This design was run with modified .lib files in place of the original ASAP7 PDK's. Gate delays, capacitances and power were changed (see the excerpt below), so these are not the results of the original ASAP7. The PDK's .lef, .gds and wire RC files are unchanged.

## src/rtl/mult_ctrl_sequencer.sv

```systemverilog
// State register and next-state logic for the 4x4 shift-add multiplier controller.
// Optional START_EDGE_EN: a held start launches only one multiplication.
module mult_ctrl_sequencer #(
  parameter int ITERS = 2,
  parameter int CNT_W = 2
) (
  input  logic             clk,
  input  logic             rst_n,
  input  logic             start,
  input  logic [1:0]       op_sel,
  output logic [2:0]       ps,
  output logic             busy,
  output logic             done,
  output logic [CNT_W-1:0] cnt,
  output logic             state_err
);

  // Codes are shared with the downstream control-signal decoder.
  typedef enum logic [2:0] {
    S_IDLE  = 3'b000,
    S_INIT  = 3'b001,
    S_LOAD  = 3'b010,
    S_OP_11 = 3'b011,
    S_OP_01 = 3'b100,
    S_OP_10 = 3'b101,
    S_OP_00 = 3'b110
  } state_e;

  localparam logic [CNT_W-1:0] LAST = CNT_W'(ITERS - 1);

  // Held as plain bits so the illegal code stays representable.
  logic [2:0]       ps_q, ps_d;
  logic [CNT_W-1:0] cnt_q, cnt_d;
  logic             done_q, done_d;
  logic             err_q, err_d;
  logic             launch;

  function automatic logic [2:0] op_target(input logic [1:0] sel);
    case (sel)
      2'b00:   op_target = S_OP_00;
      2'b01:   op_target = S_OP_01;
      2'b10:   op_target = S_OP_10;
      default: op_target = S_OP_11;
    endcase
  endfunction

`ifdef START_EDGE_EN
  logic arm_q, arm_d;

  assign launch = start & arm_q;

  always_comb begin
    arm_d = arm_q;
    if (!start)
      arm_d = 1'b1;
    else if (ps_q == S_IDLE && launch)
      arm_d = 1'b0;
  end

  always_ff @(posedge clk or negedge rst_n) begin
    if (!rst_n) arm_q <= 1'b1;
    else        arm_q <= arm_d;
  end
`else
  assign launch = start;
`endif

  always_comb begin
    ps_d   = ps_q;
    cnt_d  = cnt_q;
    done_d = 1'b0;
    err_d  = 1'b0;
    case (ps_q)
      S_IDLE: if (launch) ps_d = S_INIT;
      S_INIT: begin
        ps_d  = S_LOAD;
        cnt_d = '0;
      end
      S_LOAD: ps_d = op_target(op_sel);
      S_OP_11, S_OP_01, S_OP_10, S_OP_00: begin
        if (cnt_q == LAST) begin
          ps_d   = S_IDLE;
          done_d = 1'b1;
          cnt_d  = '0;
        end else begin
          ps_d  = op_target(op_sel);
          cnt_d = cnt_q + CNT_W'(1);
        end
      end
      default: begin
        ps_d  = S_IDLE;
        err_d = 1'b1;
        cnt_d = '0;
      end
    endcase
  end

  always_ff @(posedge clk or negedge rst_n) begin
    if (!rst_n) begin
      ps_q   <= S_IDLE;
      cnt_q  <= '0;
      done_q <= 1'b0;
      err_q  <= 1'b0;
    end else begin
      ps_q   <= ps_d;
      cnt_q  <= cnt_d;
      done_q <= done_d;
      err_q  <= err_d;
    end
  end

  assign ps        = ps_q;
  assign busy      = (ps_q != S_IDLE);
  assign done      = done_q;
  assign cnt       = cnt_q;
  assign state_err = err_q;

endmodule

```

## config.mk

```make
export PLATFORM = asap7
export DESIGN_NAME = mult_ctrl_sequencer
export DESIGN_NICKNAME = d
export VERILOG_FILES = /design/src/rtl/mult_ctrl_sequencer.sv
export SDC_FILE = /design/constraint.sdc
export NUM_CORES = 1
export LEC_CHECK = 0
export ABC_AREA = 1
export BUFFER_PORTS_ARGS = -buffer_cell BUFx2_ASAP7_75t_R
export CAP_MARGIN = 15
export CORE_UTILIZATION = 48
export CORNER = TC
export DETAILED_ROUTE_END_ITERATION = 10
export PLACE_DENSITY = 0.77
export SYNTH_ARGS = -nofsm -noshare
export SYNTH_HDL_FRONTEND = slang
export SYNTH_SLANG_ARGS = --single-unit
export TC_NLDM_LIB_FILES = /design/modified/asap7sc7p5t_AO_RVT_TT_nldm_211120.lib /design/modified/asap7sc7p5t_INVBUF_RVT_TT_nldm_220122.lib /design/modified/asap7sc7p5t_OA_RVT_TT_nldm_211120.lib /design/modified/asap7sc7p5t_SIMPLE_RVT_TT_nldm_211120.lib /design/modified/asap7sc7p5t_SEQ_RVT_TT_nldm_220123.lib
```

## constraint.sdc

```tcl
# times in ps, capacitances in fF
create_clock -name clk -period 220 [get_ports clk]
set_input_delay 44 -clock clk [delete_from_list [all_inputs] [get_ports clk]]
set_output_delay 44 -clock clk [all_outputs]
set_load 2 [all_outputs]
```

## asap7_excerpts/config.mk

```make
# Excerpt of asap7/config.mk
# A value set with ?= is a default, which the design's own settings replace.
export DONT_USE_CELLS          = *x1p*_ASAP7* *xp*_ASAP7*
export DONT_USE_CELLS          += SDF* ICG*
export IO_PLACER_H             ?= M4
export IO_PLACER_V             ?= M5
export PLACE_DENSITY ?= 0.60
export MIN_ROUTING_LAYER       ?= M2
export MIN_CLK_ROUTING_LAYER   ?= M4
export MAX_ROUTING_LAYER       ?= M7
```

## asap7_excerpts/tech.lef

```lef
# Excerpt of asap7/lef/asap7_tech_1x_201209.lef
LAYER M1
  TYPE ROUTING ;
  DIRECTION VERTICAL ;
  PITCH 0.036 ;
  WIDTH 0.018 ;
END M1
LAYER M2
  TYPE ROUTING ;
  DIRECTION HORIZONTAL ;
  WIDTH 0.018 ;
  PITCH 0.045 0.036 ;
END M2
LAYER M3
  TYPE ROUTING ;
  DIRECTION VERTICAL ;
  PITCH 0.036 ;
  WIDTH 0.018 ;
END M3
LAYER M4
  TYPE ROUTING ;
  DIRECTION HORIZONTAL ;
  PITCH 0.048 ;
  WIDTH 0.024 ;
END M4
LAYER M5
  TYPE ROUTING ;
  DIRECTION VERTICAL ;
  PITCH 0.048 ;
  WIDTH 0.024 ;
END M5
LAYER M6
  TYPE ROUTING ;
  DIRECTION HORIZONTAL ;
  PITCH 0.064 ;
  WIDTH 0.032 ;
END M6
LAYER M7
  TYPE ROUTING ;
  DIRECTION VERTICAL ;
  PITCH 0.064 ;
  WIDTH 0.032 ;
  TYPE ROUTING ;
  DIRECTION VERTICAL ;
END M7
# Excerpt of asap7/lef/asap7sc7p5t_28_R_1x_220121a.lef
SITE asap7sc7p5t
  CLASS CORE ;
  SIZE 0.054 BY 0.270 ;
END asap7sc7p5t
```

## asap7_excerpts/setRC.tcl

```tcl
# Excerpt of asap7/setRC.tcl
# Resistance in kohm and capacitance in fF, per um of wire. Final timing uses extracted values instead.
set_layer_rc -layer M2 -resistance 4.62311E-02 -capacitance 1.84542E-01
set_layer_rc -layer M3 -resistance 3.63251E-02 -capacitance 1.53955E-01
set_layer_rc -layer M4 -resistance 2.03083E-02 -capacitance 1.89434E-01
set_layer_rc -layer M5 -resistance 1.93005E-02 -capacitance 1.71593E-01
set_layer_rc -layer M6 -resistance 1.18619E-02 -capacitance 1.76146E-01
set_layer_rc -layer M7 -resistance 1.25311E-02 -capacitance 1.47030E-01
set_wire_rc -signal -resistance 3.23151E-02 -capacitance 1.73323E-01
set_wire_rc -clock -resistance 5.13971E-02 -capacitance 1.44549E-01
```

## asap7_excerpts/modified/cells.lib

```liberty
/* modified .lib (not the original values) */
/* An excerpt, not the whole library; the values are the modified ones that the flow read. Cells:
   for some kinds of gate, the type with the most total area after synthesis (run 1). Some cells of
   the worst setup path after synthesis (run 1) are included. Delay tables are given for some arcs
   of that path, cut to the rows and columns near its slews and loads. Where several tables fit an
   arc's edges, the slowest sets its delay; tables that set no delay on this path are left out. The
   other tables are samples, cut to their first index points. All files have the units and
   conditions of the first. Other cells, attributes and tables are omitted. */
/* /design/modified/asap7sc7p5t_AO_RVT_TT_nldm_211120.lib (modified) */
library (asap7sc7p5t_AO_RVT_TT_nldm_211120) {
  delay_model : table_lookup;
  capacitive_load_unit (1,ff);
  leakage_power_unit : "1pW";
  time_unit : "1ps";
  voltage_unit : "1V";
  input_threshold_pct_fall : 50;
  input_threshold_pct_rise : 50;
  nom_voltage : 0.7;
  output_threshold_pct_fall : 50;
  output_threshold_pct_rise : 50;
  slew_lower_threshold_pct_fall : 10;
  slew_lower_threshold_pct_rise : 10;
  slew_upper_threshold_pct_fall : 90;
  slew_upper_threshold_pct_rise : 90;
  lu_table_template (delay_template_7x7_x1) {
    variable_1 : input_net_transition;
    variable_2 : total_output_net_capacitance;
  }
  cell (AO21x1_ASAP7_75t_R) {
    area : 0.08748;
    leakage_power () {
      value : 60.6665;
    }
    pin (Y) {
      direction : output;
      function : "(A1 * A2) + (B)";
      max_capacitance : 46.08;
      timing () {
        related_pin : "B";
        timing_sense : positive_unate;
        timing_type : combinational;
        when : "(!A1 * A2)";
        cell_fall (delay_template_7x7_x1) {
          index_1 ("10, 20, 40");
          index_2 ("0.72, 1.44");
          values ( \
            "33.3082, 37.9159", \
            "37.1723, 41.7494", \
            "43.702, 48.4334" \
          );
        }
      }
    }
    pin (A1) {
      direction : input;
      capacitance : 0.561585;
    }
    pin (A2) {
      direction : input;
      capacitance : 0.57572;
    }
    pin (B) {
      direction : input;
      capacitance : 0.576444;
    }
  }
}
/* /design/modified/asap7sc7p5t_INVBUF_RVT_TT_nldm_220122.lib (modified) */
library (asap7sc7p5t_INVBUF_RVT_TT_nldm_211120) {
  lu_table_template (delay_template_7x7_x1) {
    variable_1 : input_net_transition;
    variable_2 : total_output_net_capacitance;
  }
  power_lut_template (power_template_7x7_x1) {
    variable_1 : input_transition_time;
    variable_2 : total_output_net_capacitance;
  }
  cell (BUFx12f_ASAP7_75t_R) {
    area : 0.26244;
    leakage_power () {
      value : 622.094;
    }
    pin (Y) {
      direction : output;
      function : "A";
      max_capacitance : 368.64;
      timing () {
        related_pin : "A";
        timing_sense : positive_unate;
        timing_type : combinational;
        cell_rise (delay_template_7x7_x1) {
          index_1 ("5, 10");
          index_2 ("5.76, 11.52, 23.04");
          values ( \
            "14.4269, 16.8864, 21.1583", \
            "16.1129, 18.5696, 22.8461" \
          );
        }
      }
      internal_power () {
        related_pin : "A";
        rise_power (power_template_7x7_x1) {
          index_1 ("5, 10");
          index_2 ("5.76, 11.52, 23.04");
          values ( \
            "0.904174, 0.941822, 0.978098", \
            "0.888982, 0.923551, 0.960241" \
          );
        }
      }
    }
    pin (A) {
      direction : input;
      capacitance : 2.22574;
    }
  }
  cell (INVx1_ASAP7_75t_R) {
    area : 0.04374;
    leakage_power () {
      value : 41.4386;
    }
    pin (Y) {
      direction : output;
      function : "!A";
      max_capacitance : 46.08;
    }
    pin (A) {
      direction : input;
      capacitance : 0.632327;
    }
  }
  cell (INVx3_ASAP7_75t_R) {
    area : 0.0729;
    pin (Y) {
      direction : output;
      function : "!A";
      max_capacitance : 92.16;
      timing () {
        related_pin : "A";
        timing_sense : negative_unate;
        timing_type : combinational;
        cell_rise (delay_template_7x7_x1) {
          index_1 ("40, 80");
          index_2 ("5.76, 11.52, 23.04");
          values ( \
            "21.5801, 30.0401, 44.2971", \
            "29.3042, 41.0563, 58.2736" \
          );
        }
      }
    }
    pin (A) {
      direction : input;
      capacitance : 1.8022;
    }
  }
}
/* /design/modified/asap7sc7p5t_OA_RVT_TT_nldm_211120.lib (modified) */
library (asap7sc7p5t_OA_RVT_TT_nldm_211120) {
  lu_table_template (delay_template_7x7_x1) {
    variable_1 : input_net_transition;
    variable_2 : total_output_net_capacitance;
  }
  power_lut_template (power_template_7x7_x1) {
    variable_1 : input_transition_time;
    variable_2 : total_output_net_capacitance;
  }
  cell (OAI21x1_ASAP7_75t_R) {
    area : 0.11664;
    leakage_power () {
      value : 116.271;
    }
    pin (Y) {
      direction : output;
      function : "(!A1 * !A2) + (!B)";
      max_capacitance : 46.08;
      timing () {
        related_pin : "A2";
        timing_sense : negative_unate;
        timing_type : combinational;
        cell_rise (delay_template_7x7_x1) {
          index_1 ("5, 10, 20");
          index_2 ("0.72, 1.44");
          values ( \
            "10.0222, 12.7733", \
            "11.3402, 14.0989", \
            "13.7336, 16.6924" \
          );
        }
      }
      internal_power () {
        related_pin : "B";
        when : "(!A1 * A2)";
        rise_power (power_template_7x7_x1) {
          index_1 ("5, 10, 20");
          index_2 ("0.72, 1.44, 2.88");
          values ( \
            "0.482823, 0.488009, 0.496341", \
            "0.468759, 0.478151, 0.481565", \
            "0.462647, 0.465392, 0.47622" \
          );
        }
      }
    }
    pin (A1) {
      direction : input;
      capacitance : 1.23476;
    }
    pin (A2) {
      direction : input;
      capacitance : 1.05727;
    }
    pin (B) {
      direction : input;
      capacitance : 1.38827;
    }
  }
}
/* /design/modified/asap7sc7p5t_SIMPLE_RVT_TT_nldm_211120.lib (modified) */
library (asap7sc7p5t_SIMPLE_RVT_TT_nldm_211120) {
  lu_table_template (delay_template_7x7_x1) {
    variable_1 : input_net_transition;
    variable_2 : total_output_net_capacitance;
  }
  cell (AND3x2_ASAP7_75t_R) {
    area : 0.10206;
    leakage_power () {
      value : 76.6499;
    }
    pin (Y) {
      direction : output;
      function : "(A * B * C)";
      max_capacitance : 92.16;
      timing () {
        related_pin : "A";
        timing_sense : positive_unate;
        timing_type : combinational;
        cell_rise (delay_template_7x7_x1) {
          index_1 ("5, 10");
          index_2 ("1.44, 2.88");
          values ( \
            "35.7719, 41.4064", \
            "37.5361, 43.3083" \
          );
        }
      }
    }
    pin (A) {
      direction : input;
      capacitance : 0.543221;
    }
    pin (B) {
      direction : input;
      capacitance : 0.506741;
    }
    pin (C) {
      direction : input;
      capacitance : 0.537385;
    }
  }
  cell (NAND2x1_ASAP7_75t_R) {
    area : 0.08748;
    leakage_power () {
      value : 77.5502;
    }
    pin (Y) {
      direction : output;
      function : "(!A) + (!B)";
      max_capacitance : 46.08;
      timing () {
        related_pin : "A";
        timing_sense : negative_unate;
        timing_type : combinational;
        cell_rise (delay_template_7x7_x1) {
          index_1 ("5, 10, 20");
          index_2 ("0.72, 1.44");
          values ( \
            "13.6978, 17.6105", \
            "15.9621, 20.0033", \
            "20.7909, 24.7559" \
          );
        }
      }
    }
    pin (A) {
      direction : input;
      capacitance : 0.940674;
    }
    pin (B) {
      direction : input;
      capacitance : 0.940814;
    }
  }
  cell (NOR2x2_ASAP7_75t_R) {
    area : 0.1458;
    leakage_power () {
      value : 109.964;
    }
    pin (Y) {
      direction : output;
      function : "(!A * !B)";
      max_capacitance : 92.16;
      timing () {
        related_pin : "B";
        timing_sense : negative_unate;
        timing_type : combinational;
        cell_fall (delay_template_7x7_x1) {
          index_1 ("20, 40");
          index_2 ("1.44, 2.88");
          values ( \
            "12.1579, 15.3933", \
            "15.8806, 20.3337" \
          );
        }
      }
    }
    pin (A) {
      direction : input;
      capacitance : 2.51003;
    }
    pin (B) {
      direction : input;
      capacitance : 2.66608;
    }
  }
  cell (TIEHIx1_ASAP7_75t_R) {
    area : 0.04374;
    leakage_power () {
      value : 0.622551;
    }
    pin (H) {
      direction : output;
      function : "1";
    }
  }
  cell (XOR2x2_ASAP7_75t_R) {
    area : 0.16038;
    leakage_power () {
      value : 143.577;
    }
    pin (Y) {
      direction : output;
      function : "(A * !B) + (!A * B)";
      max_capacitance : 92.16;
      timing () {
        related_pin : "A";
        timing_sense : positive_unate;
        timing_type : combinational;
        when : "!B";
        cell_rise (delay_template_7x7_x1) {
          index_1 ("5, 10, 20");
          index_2 ("1.44, 2.88, 5.76");
          values ( \
            "29.5646, 34.5786, 43.1718", \
            "31.1128, 36.1234, 44.7165", \
            "33.9835, 38.9708, 47.5339" \
          );
        }
      }
    }
    pin (A) {
      direction : input;
      capacitance : 1.08659;
    }
    pin (B) {
      direction : input;
      capacitance : 1.147;
    }
  }
}
/* /design/modified/asap7sc7p5t_SEQ_RVT_TT_nldm_220123.lib (modified) */
library (asap7sc7p5t_SEQ_RVT_TT_nldm_220123) {
  lu_table_template (delay_template_7x7) {
    variable_1 : input_net_transition;
    variable_2 : total_output_net_capacitance;
  }
  power_lut_template (passive_power_template_7x1) {
    variable_1 : input_transition_time;
  }
  cell (DFFASRHQNx1_ASAP7_75t_R) {
    area : 0.37908;
    leakage_power () {
      value : 196.217;
    }
    pin (QN) {
      direction : output;
      function : "IQN";
      max_capacitance : 46.08;
      timing () {
        related_pin : "CLK";
        timing_sense : non_unate;
        timing_type : rising_edge;
        cell_fall (delay_template_7x7) {
          index_1 ("5, 10");
          index_2 ("2.88, 5.76");
          values ( \
            "92.0861, 110.484", \
            "94.4552, 112.853" \
          );
        }
      }
    }
    pin (CLK) {
      direction : input;
      capacitance : 0.555479;
      internal_power () {
        when : "(!D * !RESETN * !SETN * !QN)";
        rise_power (passive_power_template_7x1) {
          index_1 ("5, 10, 20");
          values ( \
            "0.237642, 0.235056, 0.230713" \
          );
        }
      }
    }
    pin (D) {
      direction : input;
      capacitance : 0.674015;
    }
    pin (RESETN) {
      direction : input;
      capacitance : 0.887748;
    }
    pin (SETN) {
      direction : input;
      capacitance : 1.29534;
    }
    ff (IQN,IQNN) {
      clear : "!SETN";
      clocked_on : "CLK";
      next_state : "!D";
      preset : "!RESETN";
    }
  }
}
```

Results with the modified .lib:
# Word-level counts from Yosys, hierarchy flattened
# Index checks and enable logic that the tools add are counted.
dict set report op_classes {
  n_addsub 1
  multipliers 0
  div_mod_pow 0
  order_cmp 0
  n_eq_ne 10
  n_shift 0
  mux 9
  n_bitwise 0
  reduce_logical 6
}
# operator n
set op_table {}
lappend op_table {{3-bit one-hot mux with 4 select lines} 1}
lappend op_table {{3-bit equality test, second input constant} 3}
lappend op_table {{3-bit one-hot mux with 3 select lines} 1}
lappend op_table {{7-bit OR reduction} 1}
lappend op_table {{3-bit by 2-bit equality test with 1-bit output, second input constant} 2}
lappend op_table {{3-bit 2-to-1 mux} 2}
lappend op_table {{2-bit by 1-bit equality test with 1-bit output, second input constant} 2}
lappend op_table {{2-bit one-hot mux with 2 select lines} 1}
lappend op_table {{4-bit OR reduction} 1}
lappend op_table {{3-bit by 1-bit equality test with 1-bit output, second input constant} 1}
lappend op_table {{3-bit zero test} 1}
lappend op_table {{1-bit 2-to-1 mux} 3}
lappend op_table {{3-bit nonzero test} 1}
lappend op_table {{2-bit by 1-bit adder with 2-bit output, second input constant} 1}
lappend op_table {{2-bit equality test, second input constant} 1}
lappend op_table {{2-bit zero test} 1}
lappend op_table {{2-bit 2-to-1 mux} 1}
lappend op_table {{2-bit inequality test, second input constant} 1}
lappend op_table {{2-bit OR reduction} 1}
dict set report word_totals {
  regBits 7
  latchBits 0
  ramBits 0
  romBits 0
  word_cells 30
  memories 0
}

# Depth between registers and ports, before layout
# Gate-level depths: netlist (run 1).
dict set report logic_depth {
  ltp_word 4
  ltp_mapped 7
  ltp_nobuf 6
}

# Worst setup path before layout (run 1)
# OpenSTA, ideal clock, no wires.
dict set report synth_path {
  path_type {reg2reg}
  from {register cnt_q[1] (netlist: cnt[1])}
  to {register ps_q[1] (netlist: ps[1])}
  setup_time_ps 34.0
  arrival_ps 185.4
  path_slack_ps 0.6
  stages_incl_launch_ff 5
  path_buffers 0
  cell_sequence {DFFASRHQNx1 > INVx3 > NOR2x2 > AO21x1 > OAI21x1}
}
dict set report synth_between {
  elab_chain_len 3
}
# element line_no
set synth_lines {}
lappend synth_lines {{start: declaration} 33} ;# logic [CNT_W-1:0] cnt_q, cnt_d;
lappend synth_lines {{start signal: assignment} 106} ;# cnt_q <= cnt_d;
lappend synth_lines {{2-bit by 1-bit equality test with 1-bit output} 81} ;# if (cnt_q == LAST) begin
lappend synth_lines {{3-bit 2-to-1 mux} 81}
lappend synth_lines {{3-bit one-hot mux with 4 select lines} 73} ;# case (ps_q)
lappend synth_lines {{end signal: assignment} 105} ;# ps_q <= ps_d;
lappend synth_lines {{end: declaration} 32} ;# logic [2:0] ps_q, ps_d;
# No other way between the ends.
# A chain may end at the register's enable or synchronous reset.

# Worst setup path in the final report (run 1)
dict set report layout_path {
  from {register ps_q[0] (netlist: ps[0])}
  to {output busy}
}
dict set report layout_between {
  elab_chain_len 1
}
# element line_no
set layout_lines {}
lappend layout_lines {{3-bit nonzero test} 113} ;# assign busy = (ps_q != S_IDLE);
lappend layout_lines {{end: declaration} 12} ;# output logic busy,
# No other way between the ends.

# Cells and area after synthesis (run 1), for the excerpt's cell types
# lib_cell n area_um2
set synth_cells_by_type {}
lappend synth_cells_by_type {DFFASRHQNx1 7 2.654}
lappend synth_cells_by_type {OAI21x1 9 1.050}
lappend synth_cells_by_type {BUFx12f 3 0.787}
lappend synth_cells_by_type {NOR2x2 3 0.437}
lappend synth_cells_by_type {INVx1 9 0.394}
lappend synth_cells_by_type {NAND2x1 4 0.350}
lappend synth_cells_by_type {AND3x2 2 0.204}
lappend synth_cells_by_type {XOR2x2 1 0.160}
lappend synth_cells_by_type {INVx3 2 0.146}
lappend synth_cells_by_type {AO21x1 1 0.087}
lappend synth_cells_by_type {TIEHIx1 1 0.044}
lappend synth_cells_by_type {{other types (10)} 16 2.041}
lappend synth_cells_by_type {total 58 8.354}

# Cell delays on the worst setup path before layout (run 1)
# OpenSTA, ideal clock, no wires.
dict set report synth_launch {
  path_type {reg2reg}
  launch_clock_arrival_ps 0.0
}
# lib_cell pins edge_in_out input_transition_ps load_fF arc_delay_ps
set synth_path_arcs {}
lappend synth_path_arcs {DFFASRHQNx1 {CLK -> QN} {rise -> fall} 0.0 3.02 90.6}
lappend synth_path_arcs {INVx3 {A -> Y} {fall -> rise} 53.5 6.66 25.7}
lappend synth_path_arcs {NOR2x2 {B -> Y} {rise -> fall} 30.1 2.71 17.4}
lappend synth_path_arcs {AO21x1 {B -> Y} {fall -> fall} 18.0 1.06 38.5}
lappend synth_path_arcs {OAI21x1 {A2 -> Y} {fall -> rise} 18.3 0.67 13.1}
dict set report synth_capture {
  arrival_ps 185.4
  required_time_ps 186.0
  path_slack_ps 0.6
}

Results with the modified .lib:
==> results of run 1 <==
worst register-to-register path, stage delays in order (launching register included):
cell and delay (ps):
DFFASRHQNx1 85, BUFx6f 25, BUFx12f 18, OAI21x1 31
INVx2 20, NOR3x1 17, OAI21x1 13, INVx2 9
logic make-up (layout without fill, tap and decap cells):
family / count (synthesis) / count (layout) / synth area share (%)
AOI/OAI and AO/OA: 10 / 10 / 13.6
xor gates and xnor gates: 1 / 1 / 1.92
buffers and inverters: 22 / 59 / 24.6
DFF: 7 / 7 / 31.8
other: 1 / 7 / 0.524
and+or+nand+nor: 17 / 17 / 27.6
worst paths after layout:
check	from	to	cells past startpoint
max	ps[0]$_DFFE_PN0P_	busy	4
min	rst_n	done$_DFF_PN0_	3
max reg2reg	ps[1]$_DFFE_PN0P_	ps[2]$_DFFE_PN0P_	7
min reg2reg	cnt[0]$_DFFE_PN0N_	cnt[0]$_DFFE_PN0N_	2
max in group asynchronous	rst_n	ps[0]$_DFFE_PN0P_	3
min in group clk	start	ps[0]$_DFFE_PN0P_	5
cell usage after synthesis:
| cell type | n | area share, % |
|---|---|---|
| INVx1 | 9 | 4.7 |
| OAI21x1 | 9 | 13 |
| DFFASRHQNx1 | 7 | 32 |
| INVx2 | 4 | 2.8 |
| NAND2x1 | 4 | 4.2 |
| BUFx12f | 3 | 9.4 |
| NOR2x2 | 3 | 5.2 |
| AND3x2 | 2 | 2.4 |
| INVx3 | 2 | 1.7 |
| NAND2x2 | 2 | 3.5 |
| NAND3x1 | 2 | 3.8 |
| NOR3x1 | 2 | 3.8 |
| AO21x1 | 1 | 1.0 |
| BUFx3 | 1 | 1.0 |
| BUFx6f | 1 | 1.7 |
| INVx6 | 1 | 1.4 |
| INVx8 | 1 | 1.7 |
| NOR2x1 | 1 | 1.0 |
| NOR3x2 | 1 | 3.5 |
| TIEHIx1 | 1 | 0.52 |
| XOR2x2 | 1 | 1.9 |
flip-flops by register name, summed over array words and instances (netlist names):
register	count
ps	3
cnt	2
done	1
state_err	1
cell usage in the layout (no fill, tap or decap), drive strengths merged:
master / n
NAND2: 6
INV: 18
AO21: 1
NOR3: 3
XOR2: 1
DFFASRHQN: 7
TIEHI: 7
AND3: 2
OAI21: 9
NOR2: 4
NAND3: 2
BUF: 41
routing by layer:
layer	track usage, %	routed length, um	vias to the layer above
M1	-	-	244
M2	10.7	52	307
M6	0	0	0
M3	11.2	85	34
M7	0	0	-
M4	2.11	14	14
M5	4.92	9	0
where the power goes:
group | total [mW] | internal, mW | leakage, nW | switching, mW
clock network | 0.0335 | 0.0149 | 0.218 | 0.0186
registers | 0.0511 | 0.0447 | 0.751 | 0.00639
logic | 0.335 | 0.173 | 8.00 | 0.162
total | 0.420 | 0.232 | 8.96 | 0.187
cell type report:
class | count | area (um^2)
repair buffers | 38 | 4.14
well taps | 30 | 0.875
multi-input cells | 28 | 3.89
flip-flops and latches | 7 | 2.65
clock inverters | 1 | 0.0729
tie cells | 7 | 0.306
clock buffers | 3 | 0.219
inverters | 17 | 1.09
fillers | 69 | 3.37
timing repair:
| action | 4_1_cts | 5_1_grt |
|---|---|---|
| pin swaps | 5 | 8 |
| gates resized for setup | 19 | 7 |
| setup endpoints to repair | 8 | 12 |
| gates cloned | 0 | 0 |
| hold endpoints to repair | 7 | 5 |
| hold buffers | 1 | 1 |
| setup buffers | 11 | 6 |
==> out/results.ini, run 1 <==
[outcome]
outcome = finished, violations left
violations = negative setup slack

[placed_design]
io_buffers = 12
place_congestion = 0.467
dp.cells = 109
placed_cell_area_um2 = 10.3
dpl_worst_slack_ps = -1.52
dpl.hpwl_um = 102

[worst_setup_path]
cp_top_family = flip-flops
crit_slowest_cell = DFFASRHQNx1
worst_setup_path_start_kind = flop
cp-end-kind = primary output
cpPeakStageDelay_ps = 84
path_cells = BUFx6f, AND3x4, INVx2, BUFx6f
critPathMaxFanout = 3
crit_buf_inv = 3
ff2ff_setup_slack_ps = -22
crit_arrival_ps = 205
worst-setup-path-type = flop to primary output
cp_data_required_time_ps = 176
crit_top_cell = BUFx6f

[routing]
via_per_inst = 4.57
drc = 0
wl_per_cell_um = 1.23
routed_wl_um = 161
vias = 599
dr.pass1.iters = 4
ant_nets = 0
drt_iter0_markers = 4

[floorplan]
die-area_um2 = 38.1
die_y_um = 6.17
fp-row-count = 15
die_w_um = 6.17
start_util_pct = 50.3
core_um2 = 16.6
pin_count = 13

[logic_synthesis]
syn_inst = 58
ys_seq_area_share_pct = 31.8
ys_ff_latch = 7
netlist_area_um2 = 8.35
ys_types = 21
ys_warn_count = 1
syn_avg_cell_area_um2 = 0.144

[sta]
setup_viol = 11
slew_headroom_pct = 83.4
fin_crit_sh_pct = 113
hold_viol = 0
max_clock_freq_mhz = 4020
rsz0062_at_grt = yes
fin_ws_ps = -28.7
tightest_slew_ps = 53.1
final-max-slew-violation-count = 0
layout_min_cycle_time_ps = 249
fin_skew_ps = 3.25
fin_tns_setup_ps = -180
whs_ps = 15.4

[clock_tree]
cts_num_sinks = 7
root_buffer = BUFx2
cts_tree = done
clk_pin_slew_ps = 20
cts_buffer_depth = 2
cts_buffers = 3
cts_max_level = 1
clk_latency_ps = 38

[cells_and_area]
fin_util_pct = 79.7
drive_gt1_share_pct = 62.4
fin_area_um2 = 13.3
fin_cells = 131
final_net_count = 107
area_growth_pct = 58.6
n_antenna_cell = 0

[pwr]
p_leak_nw = 8.96
power_mw = 0.420
ir_drop_uv = 9470
p_per_area_mw_per_mm2 = 31700

[grt]
overflow = 0
track_usage_pct = 5.84
grt_pass1_vias = 610
grt_pass1_wl_um = 247
grt_max_degree = 8

[hold_path]
min_path_type = input port to async pin

[run]
cap_viol_max_count = 0

Power figures use the tool's default switching activity.
==> run 2, diff against run 1 <==
- MAX_ROUTING_LAYER: default -> M5
Results with the modified .lib:
==> run 2 against run 1 <==
The run still ends with negative setup slack unresolved; power up 1.5%; clock skew down 0.60 ps; combinational power up 2%; sequential power about the same; worst setup slack better by 0.81 ps; routed wire length down 5.0%; critical path depth unchanged; highest routed layer unchanged; first-iteration DRC count down 75%; sequential share of layout area about the same.
==> out/results.ini, run 2 (synthesized netlist as in run 1, its figures left out) <==
[clock_tree]
root_buffer = BUFx2
cts_num_sinks = 7  ; unchanged
clk_pin_slew_ps = 18  ; about the same
cts_tree = done
cts_buffer_depth = 2  ; unchanged
cts_max_level = 1  ; unchanged
cts_buffers = 3  ; unchanged
clk_latency_ps = 37  ; about the same

[routing]
drc = 0  ; unchanged
drt_iter0_markers = 1  ; -3
wl_per_cell_um = 1.20  ; -2.7%
routed_wl_um = 153  ; -5.0%
ant_nets = 0  ; unchanged
dr.pass1.iters = 2  ; -2
vias = 598  ; -0.17%
via_per_inst = 4.67  ; +2.2%

[grt]
track_usage_pct = 7.24  ; +1.4 points
grt_pass1_vias = 585  ; -4.1%
grt_max_degree = 8  ; unchanged
grt_pass1_wl_um = 239  ; -3.2%
overflow = 0  ; unchanged

[placed_design]
dpl_worst_slack_ps = -0.584  ; +0.933 ps
dpl.hpwl_um = 107  ; +4.5%
placed_cell_area_um2 = 10.2  ; -0.85%
io_buffers = 12  ; unchanged
place_congestion = 0.538  ; +15%

[floorplan]
pin_count = 13  ; unchanged
die_w_um = 6.17  ; unchanged
core_um2 = 16.6  ; unchanged
die_y_um = 6.17  ; unchanged
die-area_um2 = 38.1  ; unchanged
start_util_pct = 50.3  ; unchanged
fp-row-count = 15  ; unchanged

[cells_and_area]
largest_reg_flops = 3  ; unchanged
layout_common_cells = BUFx2 (12), BUFx6f (12), BUFx3 (10)
drive_gt1_share_pct = 60.2  ; -2.2 points
fill_cells = 71  ; +2.9%
seq_area_um2 = 2.65  ; unchanged
area_growth_pct = 59.0
fin_area_um2 = 13.3  ; +0.22%
multi_input_area_um2 = 3.89  ; unchanged
n_antenna_cell = 0  ; unchanged
final_net_count = 104  ; -2.8%
fin_util_pct = 79.9  ; +0.18 points

[sta]
max_clock_freq_mhz = 4030  ; +0.33%
final-max-slew-violation-count = 0  ; unchanged
fin_skew_ps = 2.65  ; -0.603 ps
rsz0062_at_grt = yes
tightest_slew_ps = 50.7  ; -2.43 ps
setup_viol = 11  ; unchanged
fin_ws_ps = -27.9  ; +0.806 ps
fin_crit_sh_pct = 113  ; -0.37 points
slew_headroom_pct = 84.2  ; +0.76 points
whs_ps = 2.59  ; -12.8 ps
hold_viol = 0  ; unchanged
layout_min_cycle_time_ps = 248  ; -0.806 ps
fin_tns_setup_ps = -173  ; +6.79 ps

[worst_setup_path]
worst-setup-path-type = flop to primary output
crit_arrival_ps = 204  ; about the same
cp_data_required_time_ps = 176  ; about the same
crit_slowest_cell = DFFASRHQNx1
critPathMaxFanout = 2  ; -1
r2r-start = ps[0]$_DFFE_PN0P_
cpPeakStageDelay_ps = 83  ; about the same
cp-end-kind = primary output
timing.rr.end = done$_DFF_PN0_
r2r_cells = 6  ; -1
path_cells = BUFx6f, AND3x4, INVx2, BUFx6f
ff2ff_setup_slack_ps = -24  ; about the same
worst_setup_path_start_kind = flop
crit_top_cell = BUFx6f

[hold_path]
min_path_type = input port to async pin

[pwr]
p_per_area_mw_per_mm2 = 32100  ; +1.3%
p_leak_nw = 9.12  ; +1.7%
ir_drop_uv = 10400  ; +9.6%

[run]
cap_viol_max_count = 0  ; unchanged

[outcome]
outcome = finished, violations left
violations = negative setup slack

## run 2: cell count changes in the layout (fill, tap and decap cells not counted), sizes merged
cell  previous run  this run
BUF             41        38
## run 2: worst max path at each step
stage,startpoint,depth (start not counted),slack (ps),to
2_1_floorplan,cnt[1]$_DFFE_PN0N_,4,0.6,ps[1]$_DFFE_PN0P_
3_3_place_gp,ps[0]$_DFFE_PN0P_,4,2,busy
3_5_place_dp,ps[0]$_DFFE_PN0P_,4,-0.6,busy
4_1_cts,ps[2]$_DFFE_PN0P_,4,-28,busy
5_1_grt,ps[2]$_DFFE_PN0P_,4,-32,busy
6_report,ps[2]$_DFFE_PN0P_,4,-28,busy
## run 2: cell type report
type,instances,share of cell area (%)
Timing Repair Buffer,35,31.5
Multi-Input combinational cell,28,29.3
Sequential cell,7,20.0
Inverter,17,8.12
Tap cell,30,6.59
Tie cell,7,2.31
Clock buffer,3,1.65
Clock inverter,1,0.549
## run 2: worst max-delay path, delay by kind of cell, from the launching register on
kind                   cells  cell delay [ps]
buffers and inverters      3               47
and+or+nand+nor            1               37
DFF                        1               83
## run 2: timing repair
action / 4_1_cts / 5_1_grt
endpoints found under the setup margin: 8 / 12
gates cloned: 0 / 0
setup buffers: 14 / 2
hold endpoints to repair: 7 / 0
pin swaps: 5 / 7
hold buffers: 1 / 0
resized for setup: 25 / 3
## run 2: per-layer routing
layer  vias to the layer above  routed length, um  global-route usage, %
M1                         238                  -                      -
M2                         318                 61                   11.8
M3                          32                 71                   10.3
M4                          10                  9                   1.29
M5                           0                 11                   4.08
M6                           0                  0                      -
M7                           -                  0                      -
## run 2: report_power, final
part / switching [mW] / total [mW] / internal [mW]
Sequential: 0.00632 / 0.0510 / 0.0447
Clock: 0.0174 / 0.0323 / 0.0149
Combinational: 0.162 / 0.343 / 0.180
## run 2: stage by stage
step                instances  power (mW)
floorplan                  64       0.260
global placement          108       0.276
detailed placement        108       0.278
CTS                       127       0.409
global route              128       0.438
finish                    128       0.426
==> run 3, diff against run 2 <==
- ABC_AREA: 1 -> default
- BUFFER_PORTS_ARGS: -buffer_cell BUFx2_ASAP7_75t_R -> default
- CORE_AREA: default -> 1 1 5.1 5.3
- CORE_UTILIZATION: 48 -> default
- DIE_AREA: default -> 0 0 6.1 6.3
- DONT_BUFFER_PORTS: default -> 1
- PLACE_DENSITY: 0.77 -> 0.57
Results with the modified .lib:
==> run 3 against run 2 <==
The flow still finishes with violations (negative setup slack); synthesized cell count down 26%; highest routed layer unchanged; global-route usage down 1.4 points; routed wire length down 19%; worst setup slack worse by 15 ps; critical path depth up 2.
==> out/results.ini, run 3 <==
[placed_design]
place_congestion = 0.549  ; +2.1%
io_buffers = 0  ; -12
dpl.hpwl_um = 83.9  ; -21%

[hold_path]
min_path_type = input port to async pin

[worst_setup_path]
cpPeakStageDelay_ps = 84  ; about the same
crit_arrival_ps = 277  ; +73 ps
path_cells = BUFx3, BUFx6f, INVx4, AND3x1, AO21x1, AO32x2
critPathMaxFanout = 3  ; +1
cp_data_required_time_ps = 234  ; +58 ps
worst_setup_path_start_kind = flop
crit_buf_inv = 3  ; unchanged
crit_slowest_cell = DFFASRHQNx1
cp_top_family = flip-flops
cp-end-kind = flop
worst-setup-path-type = flop to flop

[routing]
ant_nets = 0  ; unchanged
via_per_inst = 4.54  ; -2.8%
dr.pass1.iters = 1  ; -1
drc = 0  ; unchanged
drt_iter0_markers = 0  ; -1
routed_wl_um = 124  ; -19%
wl_per_cell_um = 1.18  ; -1.2%
vias = 477  ; -20%

[clock_tree]
clk_latency_ps = 36  ; about the same
cts_buffer_depth = 2  ; unchanged
clk_pin_slew_ps = 16  ; -2 ps
cts_tree = done
cts_num_sinks = 7  ; unchanged
cts_max_level = 1  ; unchanged
cts_buffers = 3  ; unchanged
root_buffer = BUFx2

[cells_and_area]
final_net_count = 81  ; -22%
multi_input_area_um2 = 2.55  ; -34%
seq_area_um2 = 2.65  ; unchanged
layout_common_cells = BUFx3 (17), INVx1 (7), DFFASRHQNx1 (7), TIEHIx1 (7), BUFx6f (7)
drive_gt1_share_pct = 53.3  ; -6.9 points
fin_util_pct = 59.4  ; -21 points
area_growth_pct = 61.4
layout_commonest_cell = BUFx3
n_antenna_cell = 0  ; unchanged
fill_cells = 80  ; +13%
largest_reg_flops = 3  ; unchanged

[sta]
fin_skew_ps = 2.23  ; -0.411 ps
max_clock_freq_mhz = 3800  ; -5.8%
fin_crit_sh_pct = 120  ; +6.9 points
layout_min_cycle_time_ps = 263  ; +15.3 ps
rsz0062_at_grt = yes
slew_headroom_pct = 86.8  ; +2.6 points
fin_ws_ps = -43.2  ; -15.3 ps
setup_viol = 11  ; unchanged
final-max-slew-violation-count = 0  ; unchanged
tightest_slew_ps = 42.3  ; -8.44 ps
fin_tns_setup_ps = -322  ; -149 ps
hold_viol = 0  ; unchanged

[run]
cap_viol_max_count = 0  ; unchanged

[pwr]
combPwrFrac_pct = 72.0  ; -8.4 points
p_per_area_mw_per_mm2 = 30500  ; -5.0%
ir_drop_uv = 6690  ; -36%
power_frac_seq_pct = 16.2  ; +4.2 points
sw_frac_of_total_pct = 35.8  ; -7.9 points
p_leak_nw = 5.59  ; -39%
p_switching_mw = 0.106  ; -43%
p_int_mw = 0.191  ; -21%
pwr-share-clk_pct = 11.7  ; +4.1 points

[logic_synthesis]
netlist_area_um2 = 6.04  ; -28%
syn_inst = 43  ; -26%
synth.area.top_cells = DFFASRHQNx1 (44%), AND3x1 (5.8%), AO21x1 (5.8%)
ys_ff_latch = 7  ; unchanged
ys_warn_count = 1  ; unchanged
synth_common_cells = INVx1 (8), DFFASRHQNx1 (7), AND3x1 (4), AO21x1 (4), AND2x2 (3)
async_flop_share_pct = 100  ; unchanged
synth_top_cell_by_area = DFFASRHQNx1
syn_avg_cell_area_um2 = 0.140  ; -2.5%
synth_top_area_share_pct = 44.0  ; +12 points
yosysMostFrequentCell = INVx1
ys.flop_type = DFFASRHQNx1
ys_seq_area_share_pct = 44.0  ; +12 points
ys_types = 18  ; -14%

[grt]
grt_pass1_vias = 486  ; -17%
track_usage_pct = 5.88  ; -1.4 points
overflow = 0  ; unchanged
grt_pass1_wl_um = 203  ; -15%
grt_max_degree = 9  ; +1

[floorplan]
start_util_pct = 36.8  ; -13 points
die_y_um = 6.30  ; +2.1%
pin_count = 13  ; unchanged
die_w_um = 6.10  ; -1.2%
die-area_um2 = 38.4  ; +0.92%
core_um2 = 16.4  ; -1.3%
fp-row-count = 15  ; unchanged

[outcome]
violations = negative setup slack
outcome = finished, violations left

-- run 3: cells by family after synthesis --
logic type | share of synthesized area, %
buffers and inverters | 13.0
and+or+nand+nor | 16.9
AOI/OAI and AO/OA | 14.3
DFF | 44.0
xor gates and xnor gates | 11.1
other | 0.725
-- run 3: final timing paths --
| kind | from | end | slack (ps) | depth (start not counted) |
|---|---|---|---|---|
| hold / removal | rst_n | cnt[1]$_DFFE_PN0N_ | 5 | 2 |
| max in group asynchronous | rst_n | ps[2]$_DFFE_PN0P_ | 198 | 2 |
| min in group clk | op_sel[1] | ps[0]$_DFFE_PN0P_ | 14 | 1 |
| hold reg to reg | cnt[1]$_DFFE_PN0N_ | done$_DFF_PN0_ | 107 | 2 |
| setup / recovery | ps[1]$_DFFE_PN0P_ | ps[1]$_DFFE_PN0P_ | -43 | 6 |
| setup reg to reg | ps[1]$_DFFE_PN0P_ | ps[1]$_DFFE_PN0P_ | -43 | 6 |
-- run 3: cell type report --
class,instances,area share (%)
Clock buffer,4,3.14
Multi-Input combinational cell,23,26.2
Tap cell,30,8.98
Timing Repair Buffer,25,26.3
Tie cell,7,3.14
Sequential cell,7,27.2
Inverter,9,4.94
-- run 3: layer usage --
metal / routed length [um] / track usage, % / share of wire (%)
M2: 42 / 7.80 / 34
M3: 64 / 9.36 / 52
M4: 12 / 1.83 / 9.7
M5: 5 / 3.05 / 4.0
M6: 0 / - / 0
M7: 0 / - / 0
-- run 3: through the flow --
stage                     cell area [um^2]  hold WS (ps)  power, mW  setup slack [ps]  instances
final                                 9.74          4.61      0.297             -43.2        105
after detailed placement              8.12          15.1      0.212             -44.5         91
after global routing                  9.74          2.33      0.309             -47.4        105
after global placement                8.12          15.1      0.211             -40.5         91
after floorplan                       6.31          15.0      0.174             -28.9         49
after CTS                             9.42          4.84      0.282             -38.6        103
-- run 3: what timing repair did --
item	in CTS	in global routing
endpoints found under the hold margin	7	0
resized for setup	5	5
hold buffers	2	0
pin swaps	6	3
setup endpoints to repair	10	11
setup buffers	6	2
-- run 3: power by group through the flow --
stage | Sequential, mW | Clock [mW] | Combinational (mW)
final | 0.0482 | 0.0349 | 0.214
after global routing | 0.0489 | 0.0379 | 0.222
after CTS | 0.0482 | 0.0351 | 0.199
after detailed placement | 0.0488 | 0 | 0.163
after global placement | 0.0487 | 0 | 0.162
after floorplan | 0.0508 | 0 | 0.123
